### src/rtl/bram18_frame_reader_pkg.sv
// Shared constants and FSM encodings for the BRAM18 read-side sequencer.
package bram18_frame_reader_pkg;

   localparam int DEPTH_A   = 2048;
   localparam int NUM_WORDS = DEPTH_A / 4;
   localparam int ADDR_W    = 9;
   localparam int DATA_W    = 32;

   localparam logic [ADDR_W-1:0] LAST_ADDR = ADDR_W'(NUM_WORDS - 1);

   typedef enum logic [1:0] {
      RD_IDLE  = 2'd0,
      RD_RUN   = 2'd1,
      RD_DRAIN = 2'd2
   } rd_state_t;

endpackage

### src/rtl/bram18_rd_fifo2.sv
// Two-entry register FIFO between the BRAM read port and the output stream.
// The head entry is read straight from storage, so it holds still while stalled.
module bram18_rd_fifo2 #(
   parameter int DATA_W = 32
) (
   input  logic              i_clk,
   input  logic              i_rst,
   input  logic              i_push,
   input  logic [DATA_W-1:0] i_data,
   input  logic              i_pop,
   output logic [DATA_W-1:0] o_data,
   output logic [1:0]        o_count
);

   logic [DATA_W-1:0] r_mem [2];
   logic              r_wr_ptr;
   logic              r_rd_ptr;
   logic [1:0]        r_count;

   // storage, pointers and occupancy update
   always_ff @(posedge i_clk) begin
      if (i_rst) begin
         r_mem[0] <= '0;
         r_mem[1] <= '0;
         r_wr_ptr <= 1'b0;
         r_rd_ptr <= 1'b0;
         r_count  <= 2'd0;
      end else begin
         if (i_push) begin
            r_mem[r_wr_ptr] <= i_data;
            r_wr_ptr        <= ~r_wr_ptr;
         end
         if (i_pop) begin
            r_rd_ptr <= ~r_rd_ptr;
         end
         case ({i_push, i_pop})
            2'b10:   r_count <= r_count + 2'd1;
            2'b01:   r_count <= r_count - 2'd1;
            default: r_count <= r_count;
         endcase
      end
   end

   assign o_data  = r_mem[r_rd_ptr];
   assign o_count = r_count;

endmodule

### src/rtl/bram18_frame_reader.sv
// Read-side sequencer for the BRAM18 line buffer: walks ADDR_B 0..NUM_WORDS-1,
// absorbs the one-cycle read latency and streams words out with backpressure.
// Optional feature macro: BRAM_RD_TLAST_EN adds o_m_last on the final word.
//
// state    | meaning
// ---------+--------------------------------------------------------------
// RD_IDLE  | waiting for i_start (also hosts the DONE cycle, busy still 1)
// RD_RUN   | issuing reads whenever the FIFO has room for the result
// RD_DRAIN | all reads issued; waiting for the last word to be accepted
module bram18_frame_reader
   import bram18_frame_reader_pkg::*;
(
   input  logic              i_clk_b,
   input  logic              i_rst,
   input  logic              i_start,
   output logic              o_busy,
   output logic              o_done,
   output logic [ADDR_W-1:0] o_addr_b,
   output logic              o_en_b,
   input  logic [DATA_W-1:0] i_dout_b,
   output logic [DATA_W-1:0] o_m_data,
   output logic              o_m_valid,
   input  logic              i_m_ready
`ifdef BRAM_RD_TLAST_EN
   ,output logic             o_m_last
`endif
);

`ifdef BRAM_RD_TLAST_EN
   localparam int FIFO_W = DATA_W + 1;
`else
   localparam int FIFO_W = DATA_W;
`endif

   rd_state_t         r_state;
   logic [ADDR_W-1:0] r_addr;
   logic              r_busy;
   logic              r_done;
   logic              r_inflight;
`ifdef BRAM_RD_TLAST_EN
   logic              r_inflight_last;
`endif

   logic [1:0]        w_occ;
   logic              w_pop;
   logic [2:0]        w_level;
   logic              w_en;
   logic [FIFO_W-1:0] w_fifo_din;
   logic [FIFO_W-1:0] w_fifo_dout;

   assign o_m_valid = (w_occ != 2'd0);
   assign w_pop     = o_m_valid & i_m_ready;
   // Words already owed to the FIFO after this cycle's pop; a new read may only
   // be issued if its result is guaranteed a slot when it lands.
   assign w_level   = {1'b0, w_occ} + {2'b00, r_inflight} - {2'b00, w_pop};
   assign w_en      = (r_state == RD_RUN) && (w_level < 3'd2);

`ifdef BRAM_RD_TLAST_EN
   assign w_fifo_din = {r_inflight_last, i_dout_b};
   assign o_m_last   = w_fifo_dout[DATA_W] & o_m_valid;
`else
   assign w_fifo_din = i_dout_b;
`endif
   assign o_m_data = w_fifo_dout[DATA_W-1:0];

   assign o_en_b   = w_en;
   assign o_addr_b = r_addr;
   assign o_busy   = r_busy;
   assign o_done   = r_done;

   bram18_rd_fifo2 #(
      .DATA_W (FIFO_W)
   ) u_fifo (
      .i_clk   (i_clk_b),
      .i_rst   (i_rst),
      .i_push  (r_inflight),
      .i_data  (w_fifo_din),
      .i_pop   (w_pop),
      .o_data  (w_fifo_dout),
      .o_count (w_occ)
   );

   // sequencer FSM, address counter and in-flight tracking
   always_ff @(posedge i_clk_b) begin
      if (i_rst) begin
         r_state    <= RD_IDLE;
         r_addr     <= '0;
         r_busy     <= 1'b0;
         r_done     <= 1'b0;
         r_inflight <= 1'b0;
`ifdef BRAM_RD_TLAST_EN
         r_inflight_last <= 1'b0;
`endif
      end else begin
         r_inflight <= w_en;
`ifdef BRAM_RD_TLAST_EN
         r_inflight_last <= w_en && (r_addr == LAST_ADDR);
`endif
         r_done <= 1'b0;
         case (r_state)
            RD_IDLE: begin
               // busy is still high during the DONE cycle, so a start there is dropped
               if (r_done) begin
                  r_busy <= 1'b0;
               end else if (i_start && !r_busy) begin
                  r_state <= RD_RUN;
                  r_busy  <= 1'b1;
                  r_addr  <= '0;
               end
            end
            RD_RUN: begin
               if (w_en) begin
                  if (r_addr == LAST_ADDR) begin
                     r_state <= RD_DRAIN;
                  end else begin
                     r_addr <= r_addr + 1'b1;
                  end
               end
            end
            RD_DRAIN: begin
               // nothing left in flight and the sole remaining entry leaves now
               if (!r_inflight && (w_occ == 2'd1) && w_pop) begin
                  r_state <= RD_IDLE;
                  r_done  <= 1'b1;
               end
            end
            default: r_state <= RD_IDLE;
         endcase
      end
   end

endmodule

### config.mk
export PLATFORM = ihp-sg13g2
export DESIGN_NAME = bram18_frame_reader
export DESIGN_NICKNAME = d
export VERILOG_FILES = /design/src/rtl/bram18_frame_reader_pkg.sv /design/src/rtl/bram18_rd_fifo2.sv /design/src/rtl/bram18_frame_reader.sv
export SDC_FILE = /design/constraint.sdc
export NUM_CORES = 1
export LEC_CHECK = 0
export BUFFER_PORTS_ARGS = -buffer_cell sg13g2_buf_2
export CORE_ASPECT_RATIO = 0.6
export CORE_MARGIN = 17
export CORE_UTILIZATION = 30
export CTS_CLUSTER_SIZE = 5
export DETAILED_ROUTE_END_ITERATION = 10
export PLACE_DENSITY = 0.48
export REMOVE_ABC_BUFFERS = 1
export SLEW_MARGIN = 5
export SYNTH_ARGS = -nofsm -noshare
export SYNTH_HDL_FRONTEND = slang
export SYNTH_SLANG_ARGS = --single-unit
export TNS_END_PERCENT = 50
### constraint.sdc
create_clock -name i_clk_b -period 1.15 [get_ports i_clk_b]
set_clock_uncertainty 0.15 [all_clocks]
set_input_delay 0.115 -clock i_clk_b [delete_from_list [all_inputs] [get_ports i_clk_b]]
set_output_delay 0.115 -clock i_clk_b [all_outputs]
set_load 0.05 [all_outputs]
==> results.yml, run 1 <==
layout:
  syn2layout_area_growth_pct: 57.9
  insertedDiodeCount: 0
  drive_gt1_share_pct: 23.3
  final_nets: 743
  final_util_pct: 48.7
clocking:
  cts.sinks: 83
  cts-htree-levels: 4
  worstSkewPairLatency_ps: 290
  cts-root-to-sink-buffers: 2
  cts_tree: "done"
  cts_buffers: 17
  cts_root_buf: "sg13g2_buf_8"
  clkSlewWorstSetupHoldPaths_ps: 30
hold_path:
  hold_path.startpoint: "i_rst"
  worstHoldEndpoint: "o_addr_b[2]"
  min_path_type: "in -> reg"
  hold-path-cell-count: 3
power:
  comb_power_share_pct: 12.3
  sequentialPowerShare_pct: 50.1
  p_int_uw: 6710
  power.density_nw_per_um2: 724
  clock_power_share_pct: 37.5
  vdd.ir_drop.worst_mv: 20.5
  netSwitchingFraction_pct: 18.5
  netSwitchingPower_uw: 1520
  power.leakage_uw: 0.838
drt:
  wire_length_reported_by_the_detailed_router_mm: 16.5
  postRouteAntennaNets: 0
  drc_errors: 0
  vias: 3656
  route.detailed.vias_per_inst: 5.09
  drt-initial-drc-count: 144
  first_pass_iters: 4
  routedWlPerCell_um: 23.0
synthesis:
  ys_seq_elements: 83
  post_synth_main_area_contributors: "sg13g2_dfrbpq_1 57%, sg13g2_mux2_1 8.1%, sg13g2_o21ai_1 5.8%"
  synth_top_cell_area_share_pct: 56.5
  synth_sequential_area_ratio_pct: 56.5
  post_synth.cell_area_avg_um2: 17.6
  complex_gate_fraction_of_the_synthesized_area_pct: 13.9
  synth_common_cells: "83 x sg13g2_dfrbpq_1, 46 x sg13g2_o21ai_1, 38 x sg13g2_inv_1"
  syn_area_um2: 7190
  yosys.area.top_type: "sg13g2_dfrbpq_1"
  post_synth_num_cell_types: 28
  share_of_synthesized_cell_area_in_and_or_nand_and_nor_gates_pct: 15.0
  yosys.cell_count.top_type: "sg13g2_dfrbpq_1"
  synth_comb_area_leader: "simple AND/OR/NAND/NOR gates"
  muxShareOfSynthArea_pct: 8.07
  yosys.area_share.xor_xnor_pct: 0.605
  synth_top_flop_cell: "sg13g2_dfrbpq_1"
  synth.yosys.warnings: 1
  post_synth_inst_count: 408
worst_setup_path:
  worstSetupPathType: "reg -> out"
  crit_path_start: "r_state[1]"
  critPathLaunchType: "flop"
  regToRegStartpoint: "r_state[1]"
  cp_cell_sequence: "nand2b_2 > buf_2 > nor2_2 > a21oi_2 > inv_4 > buf_8 > buf_16"
  cp-end-kind: "primary output"
  critical-path-top-delay-family: "buffers and inverters"
  critical_path.slowest_cell: "sg13g2_dfrbpq_2"
  cell_count_along_the_critical_path: 7
  critical_path_peak_fanout: 3
  crit_required_ps: 880
  cpPeakStageDelay_ps: 180
  number_of_cell_instances_on_the_worst_register_to_register_path: 8
  crit-reg2reg-capture: "o_addr_b[0]"
  cp.buffers_inverters: 4
  crit_arrival_ps: 1020
  r2r_setup_slack_ps: -130
timing:
  fanout_violations: 1
  timing.final.ws_setup_ps: -136
  grt_setup_unrepaired: "yes"
  tightestPinTransition_ps: 221
  timing.max_slew.rel_slack_pct: 91.2
  timing.fmax_mhz: 777
  timing.final.crit_share_pct: 112
  final-max-slew-violation-count: 0
  final_tns_setup_ps: -2800
  finalSetupViolCount: 45
  hold_viol: 0
  finalCriticalPeriod_ps: 1290
global_routing:
  initial_antenna_violation_count: 0
  global_route_wire_length_before_repair_mm: 25.9
  grt_pass1_vias: 4083
  grt_max_degree: 17
  global_route.overflow_total: 0
  grt_use_total_pct: 6.25
floorplanning:
  placeableCoreArea_um2: 23300
  pin_count: 81
  fp-row-count: 31
  floorplan.initialDensity_pct: 30.8
  tap_cells: 0
  chipHeight_um: 154
  floorplan.die_area_um2: 36000
  die_w_um: 234
outcome:
  violations: "fanout limit, setup timing"
  outcome: "finished with violations"
placed_design:
  hpwlAfterDp_mm: 12.4
  io_buffer_count: 80
  routabilityCongestion: 0.503
flow_run:
  cap_violations: 0
## power groups by stage
stage	Combinational, uW	Clock (uW)	Sequential (uW)
CTS	935	3160	4120
finish	1020	3090	4120
floorplan	405	0	4170
global placement	744	0	4150
detailed placement	745	0	4150
global route	1100	3270	4130
## registers in the layout (all words and copies together) (netlist names), named ones only
signal / count
r_inflight: 1
r_state: 2
o_busy: 1
u_fifo.r_rd_ptr: 1
u_fifo.r_wr_ptr: 1
u_fifo.o_count: 2
o_done: 1
u_fifo.r_mem: 64
o_addr_b: 9
## placed cells by master (no fill, tap or decap), drive strengths merged
cell type	n
nor2b	5
and2	6
nand3	5
o21ai	46
tiehi	83
buf	205
or3	1
nor3	6
nor2	18
and4	1
dlygate4sd3	35
nand4	3
inv	52
or2	2
a21o	6
dfrbpq	83
nand2b	36
a22oi	34
nand2	36
a21oi	11
nor4	7
xnor2	2
xor2	1
mux2	32
a221oi	2
## worst reg2reg max path, stage delays in order (launching register included)
cell and delay (ps):
sg13g2_dfrbpq_2 180, sg13g2_nand2b_2 110, sg13g2_buf_2 90, sg13g2_nor2_2 80, sg13g2_a21oi_2 90, sg13g2_buf_2 110, sg13g2_buf_4 90, sg13g2_or3_2 180
sg13g2_a21oi_2 70
## worst max-delay path by stage
stage                    endpoint  slack, ps
5_1_grt                    o_en_b       -200
2_1_floorplan  u_fifo.r_mem[1][0]      -1680
3_5_place_dp          o_addr_b[6]        -50
6_report                   o_en_b       -140
3_3_place_gp           r_state[0]        -60
4_1_cts              o_m_data[12]       -130
## area by class of cell
class,count,area (um^2)
fill,1368,12000
multi-input combinational,260,2820
sequential,83,4080
clock buffer,17,749
inverter,39,223
clock inverter,13,70.8
tie,83,602
timing repair buffer,223,2820
## layer usage
layer,vias up,GRT usage (%),wire length [um]
Metal5,-,0,0
Metal1,1985,-,-
Metal2,1647,13.5,8100
Metal3,24,11.7,8290
Metal4,0,0,104
## per-stage QoR
stage | cell area (um^2) | hold WS (ps) | power [uW] | instances | worst slack [ps]
floorplan | 7590 | 17.7 | 4580 | 465 | -1680
global placement | 9060 | 133 | 4890 | 627 | -62.5
detailed placement | 9060 | 139 | 4900 | 627 | -51.6
CTS | 11000 | 24.9 | 8210 | 709 | -126
global route | 11400 | 63.1 | 8500 | 718 | -201
finish | 11400 | 51.5 | 8220 | 718 | -136
## cells by family (layout without fill, tap and decap cells)
family	after synthesis	in the layout
AND/OR/NAND/NOR	126	126
AO/OA/AOI/OAI	99	99
flip-flops	83	83
buffers and inverters	64	292
multiplexers	32	32
XOR/XNOR	3	3
other	1	83
## repair_timing
item | 4_1_cts | 5_1_grt
hold buffers | 35 | 0
pin swaps | 9 | 12
endpoints found under the setup margin | 62 | 90
setup buffers | 18 | 11
gates resized for setup | 69 | 42
endpoints found under the hold margin | 68 | 0
Power figures use the tool's default switching activity.
==> inputs of run 2 (changes only) <==
--- a/config.mk
+++ b/config.mk
@@ -13,6 +13,7 @@
 export DETAILED_ROUTE_END_ITERATION = 10
 export PLACE_DENSITY = 0.48
 export REMOVE_ABC_BUFFERS = 1
+export SKIP_LAST_GASP = 1
 export SLEW_MARGIN = 5
 export SYNTH_ARGS = -nofsm -noshare
 export SYNTH_HDL_FRONTEND = slang
==> results.yml, run 2 (synthesis gave the netlist of run 1 again) <==
outcome:
  outcome: "finished with violations"
  violations: "fanout limit, setup timing"
worst_setup_path:
  number_of_cell_instances_on_the_worst_register_to_register_path: 9
  cp-end-kind: "flop"
  worstSetupPathType: "reg -> reg"
  crit_path_start: "r_state[1]"
  crit_required_ps: 1150
  critPathLaunchType: "flop"
  critical_path_peak_fanout: 3
  crit_arrival_ps: 1290
  regToRegStartpoint: "r_state[1]"
layout:
  drive_gt1_share_pct: 21.1
  final.fill_count: 1364
  syn2layout_area_growth_pct: 56.0
  most-common-layout-cells: "83 x sg13g2_tiehi, 80 x sg13g2_dfrbpq_1, 69 x sg13g2_buf_1"
  layout.cells.most_common: "sg13g2_tiehi"
  regMostFlops: "u_fifo.r_mem"
  insertedDiodeCount: 0
  final_nets: 740
  final_util_pct: 48.1
  largest_reg_flops: 64
  finalInstanceArea_um2: 11200
drt:
  routed_wl_metal3_mm: 8.23
  drt-initial-drc-count: 127
  routedWlPerCell_um: 22.8
  vias: 3617
  drc_errors: 0
  metal4RoutedLength_um: 81
  wirelength_metal2_mm: 8.00
  wire_length_reported_by_the_detailed_router_mm: 16.3
  first_pass_iters: 4
  postRouteAntennaNets: 0
  route.detailed.vias_per_inst: 5.06
global_routing:
  global_route_wire_length_before_repair_mm: 25.7
  groute.layer.metal4.usage_pct: 0
  most_crowded_layer_gr: "Metal2"
  grt_util_metal2_pct: 13.4
  grt_max_degree: 17
  global_route.overflow_total: 0
  grt_pass1_vias: 4062
  initial_antenna_violation_count: 0
  grt_use_total_pct: 6.22
  global_route.usage.metal3_pct: 11.6
flow_run:
  cap_violations: 0
floorplanning:
  die_w_um: 234
  placeableCoreArea_um2: 23300
  fp-row-count: 31
  chipHeight_um: 154
  floorplan.initialDensity_pct: 30.8
  tap_cells: 0
  floorplan.die_area_um2: 36000
  pin_count: 81
timing:
  finalSetupViolCount: 45
  timing.final.ws_setup_ps: -140
  finalCriticalPeriod_ps: 1290
  timing.max_slew.rel_slack_pct: 90.8
  timing.final.crit_share_pct: 112
  tightestPinTransition_ps: 230
  timing.fmax_mhz: 775
  hold_viol: 0
  fanout_violations: 1
  final-max-slew-violation-count: 0
  grt_setup_unrepaired: "yes"
  final_tns_setup_ps: -3020
placed_design:
  hpwlAfterDp_mm: 12.4
  routabilityCongestion: 0.503
  dpl_cell_area_um2: 9060
  io_buffer_count: 80
clocking:
  cts-htree-levels: 4
  cts_root_buf: "sg13g2_buf_8"
  cts_tree: "done"
  cts_buffers: 17
  cts.sinks: 83
  cts-root-to-sink-buffers: 2
  clkSlewWorstSetupHoldPaths_ps: 30
  worstSkewPairLatency_ps: 290
power:
  power.density_nw_per_um2: 730
  vdd.ir_drop.worst_mv: 20.4
  power.leakage_uw: 0.845
  finalPower_uw: 8190
hold_path:
  hold-path-cell-count: 3
  min_path_type: "in -> reg"
  hold_path.startpoint: "i_rst"
==> run 2: changes by cell type in the layout (fill, tap and decap cells not counted), sizes merged <==
cell / delta
buf: -3
==> run 2: metrics by stage <==
step           std cells  hold slack [ps]  setup slack [ps]
6_report             715             37.4              -140
5_1_grt              715             47.0              -194
4_1_cts              709             15.3              -126
3_5_place_dp         627              139             -51.6
3_3_place_gp         627              133             -62.5
2_1_floorplan        465             17.7             -1680
==> run 2: routing by layer <==
layer	part of all wire, %	vias to the layer above
Metal5	0	-
Metal4	0.50	0
Metal3	50	18
Metal2	49	1621
Metal1	-	1978
==> run 2: final timing paths <==
kind | slack [ps] | to
max reg2reg | -140 | o_addr_b[7]
max | -140 | o_addr_b[7]
min | 40 | o_addr_b[2]
min reg2reg | 150 | u_fifo.r_mem[1][5]
==> run 2: timing repair <==
item / CTS / global route
pin swaps: 6 / 3
gates resized for setup: 54 / 33
endpoints found under the hold margin: 68 / 0
hold buffers: 35 / 0
setup buffers: 18 / 7
setup endpoints to repair: 62 / 88
==> run 2: power by group <==
part	switching (uW)	internal (uW)
clock	973	2110
sequential	44.1	4080
combinational	489	494
==> run 2: critical path: stages, from the launching register on <==
cell and delay, ps:
sg13g2_dfrbpq_2 180, sg13g2_nand2b_2 110, sg13g2_nor3_2 110, sg13g2_buf_1 90
sg13g2_buf_1 60, sg13g2_buf_1 60, sg13g2_a221oi_1 40, sg13g2_buf_2 110
sg13g2_or2_1 110, sg13g2_a221oi_1 130
==> run 2: cell type report <==
type                    count  area, um^2  share of cell area [%]
flip-flops and latches     83        4070                    36.3
multi-input cells         260        2770                    24.7
repair buffers            220        2740                    24.4
clock buffers              17         749                    6.68
tie cells                  83         602                    5.37
inverters                  39         220                    1.96
clock inverters            13        70.8                   0.630
==> inputs of run 3 (changes only) <==
--- a/config.mk
+++ b/config.mk
@@ -5,12 +5,13 @@
 export SDC_FILE = /design/constraint.sdc
 export NUM_CORES = 1
 export LEC_CHECK = 0
-export BUFFER_PORTS_ARGS = -buffer_cell sg13g2_buf_2
+export BUFFER_PORTS_ARGS = -buffer_cell sg13g2_buf_4
 export CORE_ASPECT_RATIO = 0.6
 export CORE_MARGIN = 17
 export CORE_UTILIZATION = 30
 export CTS_CLUSTER_SIZE = 5
 export DETAILED_ROUTE_END_ITERATION = 10
+export HOLD_SLACK_MARGIN = 0.02
 export PLACE_DENSITY = 0.48
 export REMOVE_ABC_BUFFERS = 1
 export SKIP_LAST_GASP = 1
==> results.yml, run 3 (synthesis gave the netlist of run 1 again) <==
outcome:
  outcome: "finished with violations"
  violations: "fanout limit, setup timing"
global_routing:
  most_crowded_layer_gr: "Metal2"
  grt_use_total_pct: 6.43
  grt_max_degree: 17
  initial_antenna_violation_count: 0
  global_route.usage.metal3_pct: 12.3
  global_route_wire_length_before_repair_mm: 26.3
  grt_util_metal2_pct: 13.4
  grt_pass1_vias: 3947
  global_route.overflow_total: 0
  groute.layer.metal4.usage_pct: 0
placed_design:
  io_buffer_count: 80
  hpwlAfterDp_mm: 12.6
  routabilityCongestion: 0.500
  place_worst_setup_slack_ps: -191
floorplanning:
  pin_count: 81
  chipHeight_um: 154
  floorplan.initialDensity_pct: 30.8
  placeableCoreArea_um2: 23300
  tap_cells: 0
  fp-row-count: 31
  floorplan.die_area_um2: 36000
  die_w_um: 234
timing:
  fanout_violations: 1
  tightestPinTransition_ps: 223
  timing.final.crit_share_pct: 112
  timing.final.ws_setup_ps: -133
  hold_viol: 0
  finalSetupViolCount: 42
  final-max-slew-violation-count: 0
  grt_setup_unrepaired: "yes"
  timing.fmax_mhz: 780
  hold-worst-slack_ps: 43.3
  finalCriticalPeriod_ps: 1280
  timing.max_slew.rel_slack_pct: 91.1
layout:
  final.fill_count: 1336
  most-common-layout-cells: "83 x sg13g2_tiehi, 80 x sg13g2_dfrbpq_1, 74 x sg13g2_buf_4"
  layout.cells.most_common: "sg13g2_tiehi"
  multiInputGateArea_um2: 2810
  syn2layout_area_growth_pct: 63.5
  insertedDiodeCount: 0
  drive_gt1_share_pct: 23.3
  layout.area.seq_um2: 4070
  final_nets: 737
  regMostFlops: "u_fifo.r_mem"
  largest_reg_flops: 64
clocking:
  cts_tree: "done"
  worstSkewPairLatency_ps: 290
  cts_root_buf: "sg13g2_buf_8"
  cts.sinks: 83
  cts_buffers: 17
  cts-root-to-sink-buffers: 2
  clkSlewWorstSetupHoldPaths_ps: 30
  cts-htree-levels: 4
worst_setup_path:
  cp_cell_sequence: "buf_8 > buf_1 > mux2_1 > buf_4"
  cp-end-kind: "primary output"
  critical_path.slowest_cell: "sg13g2_dfrbpq_2"
  regToRegStartpoint: "r_state[1]"
  crit_required_ps: 880
  worstSetupPathType: "reg -> out"
  cpPeakStageDelay_ps: 220
  critPathLaunchType: "flop"
  crit_arrival_ps: 1020
  critical_path_peak_fanout: 7
power:
  p_int_uw: 6760
  power.density_nw_per_um2: 707
  power.leakage_uw: 0.824
  comb_power_share_pct: 13.0
  sequentialPowerShare_pct: 49.5
  vdd.ir_drop.worst_mv: 28.3
  netSwitchingFraction_pct: 18.7
  netSwitchingPower_uw: 1560
  clock_power_share_pct: 37.5
flow_run:
  cap_violations: 0
drt:
  drt-initial-drc-count: 94
  drc_errors: 0
  wire_length_reported_by_the_detailed_router_mm: 17.0
  postRouteAntennaNets: 0
  route.detailed.vias_per_inst: 5.14
  routedWlPerCell_um: 23.8
  first_pass_iters: 4
  vias: 3663
hold_path:
  min_path_type: "in -> reg"
  hold_path.startpoint: "i_rst"
==> run 3: changes by cell type in the layout (fill, tap and decap cells not counted), moves of 3 or more <==
| cell | before | now |
|---|---|---|
| sg13g2_buf_8 | 20 | 33 |
| sg13g2_buf_2 | 63 | 13 |
| sg13g2_nor4_2 | 3 | 6 |
| sg13g2_buf_4 | 29 | 74 |
| sg13g2_nor4_1 | 4 | 1 |
| sg13g2_buf_1 | 69 | 56 |
==> run 3: per-stage QoR <==
stage / instances / power (uW) / utilization [%] / TNS (ps) / instance area, um^2
3_5_place_dp: 622 / 4970 / 40.5 / -2560 / 9460
5_1_grt: 712 / 8610 / 50.4 / -6340 / 11800
2_1_floorplan: 465 / 4580 / - / -79760 / 7590
6_report: 712 / 8320 / 50.4 / -2940 / 11800
4_1_cts: 706 / 8340 / 48.7 / -6690 / 11400
3_3_place_gp: 622 / 4970 / 40.5 / -1700 / 9460
==> run 3: critical path, delay by kind of cell (launching register included) <==
family                 cells  cell delay (ps)
muxes                      1              180
DFF                        1              220
buffers and inverters      3              310
==> run 3: power groups by stage <==
stage               Combinational, uW  Clock (uW)  Sequential, uW
floorplan                         405           0            4170
global placement                  823           0            4150
detailed placement                823           0            4150
CTS                              1030        3190            4120
global route                     1160        3320            4130
finish                           1080        3120            4120
==> run 3: area by class of cell <==
type	instances	share of cell area (%)
Clock buffer	17	6.37
Multi-Input combinational cell	260	23.9
Inverter	39	1.87
Sequential cell	83	34.6
Clock inverter	13	0.601
Tie cell	83	5.12
Timing Repair Buffer	217	27.5
==> run 3: layer usage <==
metal	part of all wire, %	routed length, um
Metal2	48	8080
Metal5	0	0
Metal3	51	8730
Metal4	0.84	142
==> run 3: path summary, 6_finish.rpt <==
| check | endpoint | slack, ps | cells after the start |
|---|---|---|---|
| worst min register to register | u_fifo.r_mem[1][24] | 150 | 2 |
| worst min-delay path | u_fifo.r_mem[1][11] | 40 | 5 |
| worst max register to register | o_addr_b[3] | -110 | 8 |
| worst max-delay path | o_m_data[31] | -130 | 4 |
==> run 3: what timing repair did <==
action | 4_1_cts | 5_1_grt
hold endpoints to repair | 74 | 0
gates cloned | 0 | 0
setup endpoints to repair | 87 | 110
resized for setup | 39 | 47
hold buffers | 35 | 0
pin swaps | 12 | 5
setup buffers | 19 | 9
